File: src/rtl/hex_disp_pkg.sv
// Shared constants for the multiplexed hex display path (scanner and decoder wrapper).
package hex_disp_pkg;

  localparam int unsigned DIGIT_W   = 4;
  localparam logic        ANODE_ON  = 1'b0;
  localparam logic [6:0]  BLANK_SEG = 7'b1111111;

endpackage

File: src/rtl/hex_digit_scanner_tick_gen.sv
// Free-running prescaler: one-cycle tick every PRESCALE clocks.
module tick_gen #(
  parameter int unsigned PRESCALE = 50000
) (
  input  logic clk,
  input  logic rst_n,
  output logic tick
);

  localparam int unsigned     CNT_W = $clog2(PRESCALE);
  localparam logic [CNT_W-1:0] LAST = CNT_W'(PRESCALE - 1);

  logic [CNT_W-1:0] count;

  assign tick = (count == LAST);

  always_ff @(posedge clk or negedge rst_n) begin
    if (!rst_n) begin
      count <= '0;
    end else if (tick) begin
      count <= '0;
    end else begin
      count <= count + 1'b1;
    end
  end

endmodule

File: src/rtl/hex_digit_scanner.sv
// Time-multiplexes NUM_DIGITS hex nibbles onto one shared seven-segment decoder,
// with a frame-aligned double buffer and optional leading-zero blanking.
module hex_digit_scanner
  import hex_disp_pkg::*;
#(
  parameter int unsigned NUM_DIGITS = 4,
  parameter int unsigned PRESCALE   = 50000
) (
  input  logic                          clk,
  input  logic                          rst_n,
  input  logic [DIGIT_W*NUM_DIGITS-1:0] value,
  input  logic                          value_valid,
  output logic                          value_ready,
  input  logic                          blank_lz_en,
  output logic [DIGIT_W-1:0]            hex_digit,
  output logic                          digit_blank,
  output logic [NUM_DIGITS-1:0]         digit_sel,
  output logic                          frame_done
);

  localparam int unsigned      VAL_W    = DIGIT_W * NUM_DIGITS;
  localparam int unsigned      IDX_W    = $clog2(NUM_DIGITS);
  localparam logic [IDX_W-1:0] IDX_LAST = IDX_W'(NUM_DIGITS - 1);

  logic             tick;
  logic             accept;
  logic [IDX_W-1:0] idx;
  logic [VAL_W-1:0] disp_reg;
  logic [VAL_W-1:0] pend_reg;
  logic             pend_full;

  tick_gen #(
    .PRESCALE(PRESCALE)
  ) u_tick_gen (
    .clk  (clk),
    .rst_n(rst_n),
    .tick (tick)
  );

  assign frame_done = tick && (idx == IDX_LAST);
  assign accept     = value_valid && value_ready;

  always_ff @(posedge clk or negedge rst_n) begin
    if (!rst_n) begin
      idx         <= '0;
      disp_reg    <= '0;
      pend_reg    <= '0;
      pend_full   <= 1'b0;
      value_ready <= 1'b0;
    end else begin
      if (tick) begin
        idx <= (idx == IDX_LAST) ? '0 : idx + 1'b1;
      end
      // accept only happens with the pending slot empty, so it never races the transfer
      if (accept) begin
        pend_reg  <= value;
        pend_full <= 1'b1;
      end else if (frame_done && pend_full) begin
        disp_reg  <= pend_reg;
        pend_full <= 1'b0;
      end
      value_ready <= !accept && (!pend_full || frame_done);
    end
  end

  // digit i is blanked when every nibble from i upward is zero
  always_comb begin
    hex_digit   = '0;
    digit_sel   = '1;
    digit_blank = 1'b0;
    for (int unsigned i = 0; i < NUM_DIGITS; i++) begin
      if (idx == IDX_W'(i)) begin
        hex_digit    = disp_reg[i*DIGIT_W +: DIGIT_W];
        digit_sel[i] = ANODE_ON;
        digit_blank  = blank_lz_en && (i != 0) && ((disp_reg >> (DIGIT_W * i)) == '0);
      end
    end
  end

endmodule

File: config.mk
export PLATFORM = ihp-sg13g2
export DESIGN_NAME = hex_digit_scanner
export DESIGN_NICKNAME = d
export VERILOG_FILES = /design/src/rtl/hex_disp_pkg.sv /design/src/rtl/hex_digit_scanner_tick_gen.sv /design/src/rtl/hex_digit_scanner.sv
export SDC_FILE = /design/constraint.sdc
export NUM_CORES = 1
export LEC_CHECK = 0
export BUFFER_PORTS_ARGS = -buffer_cell sg13g2_buf_2
export CAP_MARGIN = 10
export CORE_ASPECT_RATIO = 1.5
export CORE_MARGIN = 22
export CORE_UTILIZATION = 61
export DETAILED_ROUTE_END_ITERATION = 16
export PLACE_DENSITY = 0.89
export SKIP_LAST_GASP = 1
export SLEW_MARGIN = 0
export SYNTH_ARGS = -nofsm -noshare
export SYNTH_HDL_FRONTEND = slang
export SYNTH_HIERARCHICAL = 1
export SYNTH_SLANG_ARGS = --single-unit
File: constraint.sdc
create_clock -name clk -period 2.6 [get_ports clk]
set_input_delay 0.39 -clock clk [delete_from_list [all_inputs] [get_ports clk]]
set_output_delay 0.39 -clock clk [all_outputs]
set_load 0.01 [all_outputs]
==> out/metrics.yaml, run 1 <==
cts_setup_buffers: 0
gp_congestion: 0.547
finalPower_mw: 1.39
cp.arrival_ns: 1.34
seq_area_frac_synth_pct: 61.9
synth_seq_cells: 52
holdBufCountCts: 0
synth_top_area_cell: "dfrbpq_1"
drv_fanout: 0
final_cells: 218
tightestPinTransition_ns: 0.340
fp.dieW_um: 111
layout_common_cells: "52 x dfrbpq_1, 32 x mux2_1, 30 x buf_2, 16 x buf_1, 12 x xnor2_1"
first_iter_violations: 79
path_max_fanout: 7
min_period_ns: 1.73
htreeDepth: 3
avgSynthCellArea_um2: 24.8
cts_resized: 0
drt-total-wl_mm: 6.53
cp-end-kind: "output pin"
worst_slack_ns: 0.871
hold_path_class: "flip-flop to flip-flop"
dr.pass1.iters: 4
setup_tns_ns: 0
drv_cap: 0
start_kind: "flip-flop"
final-seq-area_um2: 2550
wire_per_inst_um: 29.9
grt_first_pass_wirelength_mm: 10.3
final_area_um2: 4570
dp.cells: 205
cts_root_buffer: "buf_4"
dieArea_um2: 16100
drive_gt1_share_pct: 19.3
finish.utilization_pct: 69.6
irDropWorstVdd_mv: 6.89
netlist_instances: 166
outcome: "finished, final reports clean"
final_common_cell: "dfrbpq_1"
drcViolationCount: 0
finalHoldViolations: 0
antenna_left: 0
cts_tree: "done"
clk_pin_slew_worst_paths_ns: 0.05
synth_top_area_share_pct: 61.9
cts_made_buffers: 9
grt_max_degree: 9
gr-usage-all-layers_pct: 5.89
clock_latency_ns: 0.23
io_pins: 31
clock_sink_count: 52
grt-ovfl-total: 0
nets: 236
p_leak_nw: 154
rsz0062_at_grt: "no"
synth_nets: 186
syn_area_um2: 4120
min_period_over_period_pct: 66.5
pre_cts_slack_ns: 0.988
p_per_area_nw_per_um2: 303
n_tap_cell: 0
synth_area_leaders: "dfrbpq_1 62%, mux2_1 14%, xnor2_1 4.2%"
dieHeight_um: 145
dp_hpwl_mm: 5.23
ys_types: 25
coreArea_um2: 6560
rows: 26
maxSlewViolCount: 0
setup_violations: 0
clock.fmax_ghz: 0.579
placed_area_um2: 4410
cts.path.max_buffers: 2
fillers: 268
syn2layout_area_growth_pct: 10.9
final.setup_skew_ns: 0.00403
antenna_found_initial: 0
vias: 1404
ys_warn_count: 4
critPathKind: "flip-flop to output pin"
n_antenna_cell: 0
io_buffers: 30
grt_pass1_vias: 1492
slew_headroom_pct: 86.4
routed_via_density: 6.44
cp.required_ns: 2.21
multi_input_area_um2: 1460
start_util_pct: 62.8
whs_ns: 0.299
[path summary, 6_finish.rpt]
path | from | to | slack (ns) | depth (start not counted)
max | u_tick_gen/count[0] | frame_done | 0.87 | 4
min | u_tick_gen/count[3] | u_tick_gen/count[3] | 0.30 | 1
max reg2reg | u_tick_gen/count[0] | disp_reg[4] | 0.97 | 6
min reg2reg | u_tick_gen/count[3] | u_tick_gen/count[3] | 0.30 | 1
max in group asynchronous | rst_n | idx[0] | 1.52 | 4
min in group asynchronous | rst_n | value_ready | 0.36 | 1
[layout make-up]
cell class / instances / area share [%]
Sequential cell: 52 / 55.8
Multi-Input combinational cell: 104 / 32.0
Timing Repair Buffer: 46 / 8.50
Clock buffer: 9 / 2.86
Clock inverter: 4 / 0.477
Inverter: 3 / 0.358
[cells by family (layout without fill, tap and decap cells)]
logic type / count (synthesis) / count (layout) / share of synthesized area [%]
AO/OA/AOI/OAI: 2 / 2 / 0.441
multiplexers: 36 / 36 / 17.8
buffers and inverters: 10 / 62 / 2.60
flip-flops: 52 / 52 / 61.9
XOR/XNOR: 17 / 17 / 5.99
AND/OR/NAND/NOR: 49 / 49 / 11.3
[layer usage]
| metal | wire length (µm) | part of all wire [%] | GRT usage (%) |
|---|---|---|---|
| Metal4 | 106 | 1.6 | 0.0887 |
| Metal3 | 2770 | 42 | 8.71 |
| Metal2 | 3650 | 56 | 15.6 |
| Metal5 | 0 | 0 | 0 |
[cells in the mapped netlist]
master / instances
dfrbpq_1: 52
mux2_1: 32
xnor2_1: 12
nand2_1: 10
nor2_1: 10
nand3_1: 6
nand4_1: 5
nor4_1: 5
xor2_1: 5
mux4_1: 4
nand2b_1: 4
buf_4: 3
inv_1: 3
buf_1: 2
nor3_1: 2
nor4_2: 2
a21oi_1: 1
and2_1: 1
and3_2: 1
buf_2: 1
buf_8: 1
nand3b_1: 1
o21ai_1: 1
or2_1: 1
or4_1: 1
[where the power goes]
group / total [mW] / switching [mW] / internal, mW
clock: 0.294 / 0.161 / 0.132
sequential: 1.07 / 0 / 1.07
combinational: 0.0224 / 0.0131 / 0.00931
[worst max-delay path, cell delays in order, from the launching register on]
cell      delay (ns)
dfrbpq_1        0.23
nand4_1         0.34
nor4_2          0.24
and3_2          0.20
buf_2           0.10
Note: power is estimated with default switching activity, not from simulation.
==> run 2, diff against run 1 <==
Settings changed: CORE_UTILIZATION 61 to 56, PLACE_DENSITY 0.89 to 0.82.
Clock period 2.6 ns to 1.6 ns, I/O delays scaled along.
==> out/metrics.yaml, run 2 (synthesis gave the netlist of run 1 again) <==
outcome: "finished, final reports clean"
irDropWorstVdd_mv: 4.21  # -39%
final.setup_skew_ns: 0.00480  # +0.000775 ns
io_buffers: 30  # unchanged
setup_violations: 0  # unchanged
routed_via_density: 6.61  # +2.7%
wire_per_inst_um: 29.8  # -0.58%
clk_pin_slew_worst_paths_ns: 0.05  # about the same
finalHoldViolations: 0  # unchanged
min_period_ns: 1.47
crit_chain: "nor4_1 > nand3b_1 > nor4_2 > and3_2 > nand3_1 > buf_1 > mux2_1"
dieArea_um2: 17000  # +5.8%
maxSlewViolCount: 0  # unchanged
p_per_area_nw_per_um2: 491  # +62%
critPathMaxStageDelay_ns: 0.22  # -0.12 ns
cp.arrival_ns: 1.59  # +0.25 ns
start_util_pct: 58.0  # -4.8 points
cts.path.max_buffers: 2  # unchanged
rows: 27  # +3.8%
final_common_cell: "dfrbpq_1"
cts_tree: "done"
start_kind: "flip-flop"
critPathBufInv: 1  # unchanged
min_period_over_period_pct: 92.2
drv_cap: 0  # unchanged
gp_congestion: 0.531  # -2.9%
internal-power_mw: 1.97  # +63%
cts_made_buffers: 9  # unchanged
rsz0062_at_grt: "no"
cts_root_buffer: "buf_4"
pwr-share-seq_pct: 77.3  # about the same
slowest_stage: "dfrbpq_1"
clock_latency_ns: 0.23  # about the same
grt_pass1_vias: 1502  # +0.67%
io_pins: 31  # unchanged
pwr-share-comb_pct: 1.6  # about the same
whs_ns: 0.200  # -0.0987 ns
first_iter_violations: 62  # -22%
grt_first_pass_wirelength_mm: 10.1  # -1.3%
critPathTopFamily: "simple AND/OR/NAND/NOR gates"
dr.pass1.iters: 4  # unchanged
cts_setup_buffers: 0  # unchanged
coreArea_um2: 7100  # +8.3%
cp-end-kind: "flip-flop"
drcViolationCount: 0  # unchanged
vias: 1448  # +3.1%
dp_hpwl_mm: 5.19  # -0.61%
holdBufCountCts: 0  # unchanged
clock.fmax_ghz: 0.678
dp.cells: 206  # +0.49%
n_tap_cell: 0  # unchanged
syn2layout_area_growth_pct: 11.2
gr-usage-all-layers_pct: 5.79  # -0.099 points
grt_max_degree: 9  # unchanged
antenna_found_initial: 0  # unchanged
finalPower_mw: 2.25  # +62%
fp.dieW_um: 114  # +2.6%
hold_path_class: "primary input to flip-flop"
slew_headroom_pct: 89.4  # +3.0 points
antenna_left: 0  # unchanged
clock_sink_count: 52  # unchanged
drv_fanout: 0  # unchanged
pwr-share-clk_pct: 21.1  # about the same
n_antenna_cell: 0  # unchanged
drt-total-wl_mm: 6.52  # -0.12%
nets: 237  # +0.42%
critPathKind: "flip-flop to flip-flop"
grt-ovfl-total: 0  # unchanged
sw_frac_of_total_pct: 12.5  # -0.12 points
cp.required_ns: 1.71  # -0.50 ns
p_leak_nw: 184  # +19%
setup_tns_ns: 0  # unchanged
tightestPinTransition_ns: 0.266  # -0.0740 ns
dieHeight_um: 149  # +3.0%
path_max_fanout: 6  # -1
cts_resized: 0  # unchanged
p_sw_uw: 281  # +61%
finish.utilization_pct: 64.4  # -5.2 points
layout_common_cells: "52 x dfrbpq_1, 32 x mux2_1, 32 x buf_2, 15 x buf_1, 12 x xnor2_1"
final_cells: 219  # +0.46%
htreeDepth: 3  # unchanged
drive_gt1_share_pct: 20.1  # +0.83 points
[run 2: final timing paths]
| check | slack (ns) | endpoint | startpoint | cells after the start |
|---|---|---|---|---|
| max in group asynchronous | 0.88 | u_tick_gen/count[4] | rst_n | 3 |
| min in group asynchronous | 0.24 | pend_reg[7] | rst_n | 1 |
| max reg2reg | 0.13 | disp_reg[5] | u_tick_gen/count[5] | 7 |
| min reg2reg | 0.30 | u_tick_gen/count[2] | u_tick_gen/count[2] | 1 |
| max | 0.13 | disp_reg[5] | u_tick_gen/count[5] | 7 |
| min | 0.20 | pend_reg[11] | value[11] | 2 |
[run 2: area by class of cell]
class | instances | area (µm²)
clock buffers | 9 | 131
clock inverters | 4 | 21.8
fillers | 336 | 2530
inverters | 3 | 16.3
multi-input cells | 104 | 1460
flip-flops and latches | 52 | 2550
repair buffers | 47 | 399
[run 2: stage by stage]
step,cell area [µm²],setup slack [ns]
floorplan,4120,0.0854
global placement,4430,0.175
detailed placement,4430,0.122
CTS,4580,0.102
global route,4580,0.00619
finish,4580,0.125
[run 2: metal layers]
layer	GRT usage, %	vias up	wire [µm]
Metal3	8.30	37	2720
Metal5	0	-	3
Metal2	15.7	670	3630
Metal1	-	739	-
Metal4	0.0574	2	161
[run 2: power by group through the flow]
stage | combinational (mW) | clock, mW | sequential, mW
2_1_floorplan | 0.000884 | 0 | 1.76
3_3_place_gp | 0.0348 | 0 | 1.76
3_5_place_dp | 0.0366 | 0 | 1.76
4_1_cts | 0.0366 | 0.488 | 1.74
5_1_grt | 0.0397 | 0.530 | 1.73
6_report | 0.0361 | 0.475 | 1.74
==> run 3, diff against run 2 <==
Clock period 1.6 ns to 1.44 ns, I/O delays scaled along.
==> out/metrics.yaml, run 3 (synthesis gave the netlist of run 1 again) <==
grt_max_degree: 9  # unchanged
critPathCapture: "frame_done"
tightestPinTransition_ns: 0.243  # -0.0230 ns
setup_violations: 0  # unchanged
cts_tree: "done"
routed_via_density: 6.49  # -1.8%
critPathKind: "flip-flop to output pin"
rr_endpoint: "disp_reg[12]"
coreArea_um2: 7100  # unchanged
antenna_found_initial: 0  # unchanged
nets: 244  # +3.0%
cp.required_ns: 1.22  # -0.49 ns
r2r_slack_ns: 0.07  # -0.06 ns
timing.critical_path.from: "u_tick_gen/count[4]"
dieHeight_um: 149  # unchanged
grt_first_pass_wirelength_mm: 10.4  # +2.6%
clk_pin_slew_worst_paths_ns: 0.05  # about the same
io_buffers: 30  # unchanged
maxSlewViolCount: 0  # unchanged
gr-usage-all-layers_pct: 5.91  # +0.12 points
cts_made_buffers: 9  # unchanged
min_period_ns: 1.38
cp.arrival_ns: 1.17  # -0.42 ns
vias: 1487  # +2.7%
finish.utilization_pct: 66.2  # +1.7 points
drive_gt1_share_pct: 22.7  # +2.6 points
clock.fmax_ghz: 0.723
grt_pass1_vias: 1492  # -0.67%
dp_hpwl_mm: 5.25  # +1.1%
outcome: "finished, final reports clean"
clock_latency_ns: 0.24  # about the same
first_iter_violations: 80  # +29%
holdBufCountCts: 0  # unchanged
hold_depth: 2  # unchanged
final_cells: 229  # +4.6%
drcViolationCount: 0  # unchanged
path_max_fanout: 3  # -3
dr.pass1.iters: 4  # unchanged
start_util_pct: 58.0  # unchanged
cts_root_buffer: "buf_4"
wire_per_inst_um: 30.1  # +1.3%
dieArea_um2: 17000  # unchanged
p_per_area_nw_per_um2: 540  # +10%
r2r-start: "u_tick_gen/count[4]"
n_antenna_cell: 0  # unchanged
final.setup_skew_ns: 0.00715  # +0.00234 ns
n_tap_cell: 0  # unchanged
htreeDepth: 3  # unchanged
reg2regPathDepth: 7  # unchanged
hold_path_class: "primary input to flip-flop"
drv_cap: 0  # unchanged
dp.cells: 209  # +1.5%
layout_common_cells: "45 x dfrbpq_1, 32 x mux2_1, 29 x buf_2, 25 x buf_1, 12 x xnor2_1"
p_leak_nw: 180  # -2.3%
io_pins: 31  # unchanged
fp.dieW_um: 114  # unchanged
finalHoldViolations: 0  # unchanged
worst_slack_ns: 0.0561  # -0.0691 ns
grt-ovfl-total: 0  # unchanged
irDropWorstVdd_mv: 3.84  # -8.7%
pre_cts_slack_ns: 0.00655  # -0.116 ns
start_kind: "flip-flop"
antenna_left: 0  # unchanged
drv_fanout: 0  # unchanged
rows: 27  # unchanged
final_common_cell: "dfrbpq_1"
drt-total-wl_mm: 6.90  # +5.9%
cts.path.max_buffers: 2  # unchanged
whs_ns: 0.168  # -0.0319 ns
gp_congestion: 0.527  # -0.68%
syn2layout_area_growth_pct: 14.1
min_period_over_period_pct: 96.1
finalPower_mw: 2.54  # +13%
rsz0062_at_grt: "yes"
cp-end-kind: "output pin"
slew_headroom_pct: 90.3  # +0.92 points
clock_sink_count: 52  # unchanged
-- run 3: cell types whose count changed in the layout (fill, tap and decap cells not counted) --
cell	change
buf_1	+10
dfrbpq_1	-7
dfrbpq_2	+7
buf_2	-3
buf_4	+2
buf_8	+1
nor4_1	-1
nor4_2	+1
-- run 3: cell type report --
| type | count | area [µm²] |
|---|---|---|
| flip-flops and latches | 52 | 2560 |
| multi-input cells | 104 | 1470 |
| clock inverters | 4 | 21.8 |
| inverters | 3 | 16.3 |
| fillers | 319 | 2400 |
| repair buffers | 54 | 475 |
| clock buffers | 12 | 152 |
-- run 3: worst min path at each step --
stage / start / to / slack (ns)
after global placement: u_tick_gen/count[0] / u_tick_gen/count[0] / 0.26
after detailed placement: u_tick_gen/count[0] / u_tick_gen/count[0] / 0.27
after floorplan: u_tick_gen/count[0] / u_tick_gen/count[0] / 0.25
after global routing: value[3] / pend_reg[3] / 0.14
after CTS: value[6] / pend_reg[6] / 0.16
final: value[9] / pend_reg[9] / 0.17
-- run 3: timing repair --
| action | 4_1_cts | 5_1_grt |
|---|---|---|
| endpoints found under the hold margin | 0 | 0 |
| gates resized for setup | 0 | 9 |
| pin swaps | 0 | 0 |
| setup endpoints to repair | 11 | 17 |
| setup buffers | 0 | 4 |
-- run 3: critical path: stages (launching register included) --
cell and delay (ns):
dfrbpq_2 0.20, nor4_2 0.15, nand3b_1 0.12, nor4_2 0.15, and3_2 0.22, buf_8 0.09
-- run 3: layer usage --
layer	GRT usage (%)	vias up	routed length (µm)
Metal2	16.2	700	3980
Metal1	-	754	-
Metal4	0	0	137
Metal3	8.41	33	2790
Metal5	0	-	0
-- run 3: metrics by stage --
step | TNS [ns] | instance area [µm²]
after floorplan | -0.0693 | 4150
after global placement | 0 | 4460
after detailed placement | 0 | 4460
after CTS | -0.0485 | 4630
after global routing | -0.0494 | 4700
final | 0 | 4700
-- run 3: where the power goes --
part | internal, mW | switching [mW]
Clock | 0.262 | 0.302
Sequential | 1.93 | 0
Combinational | 0.0179 | 0.0241
Total | 2.21 | 0.326
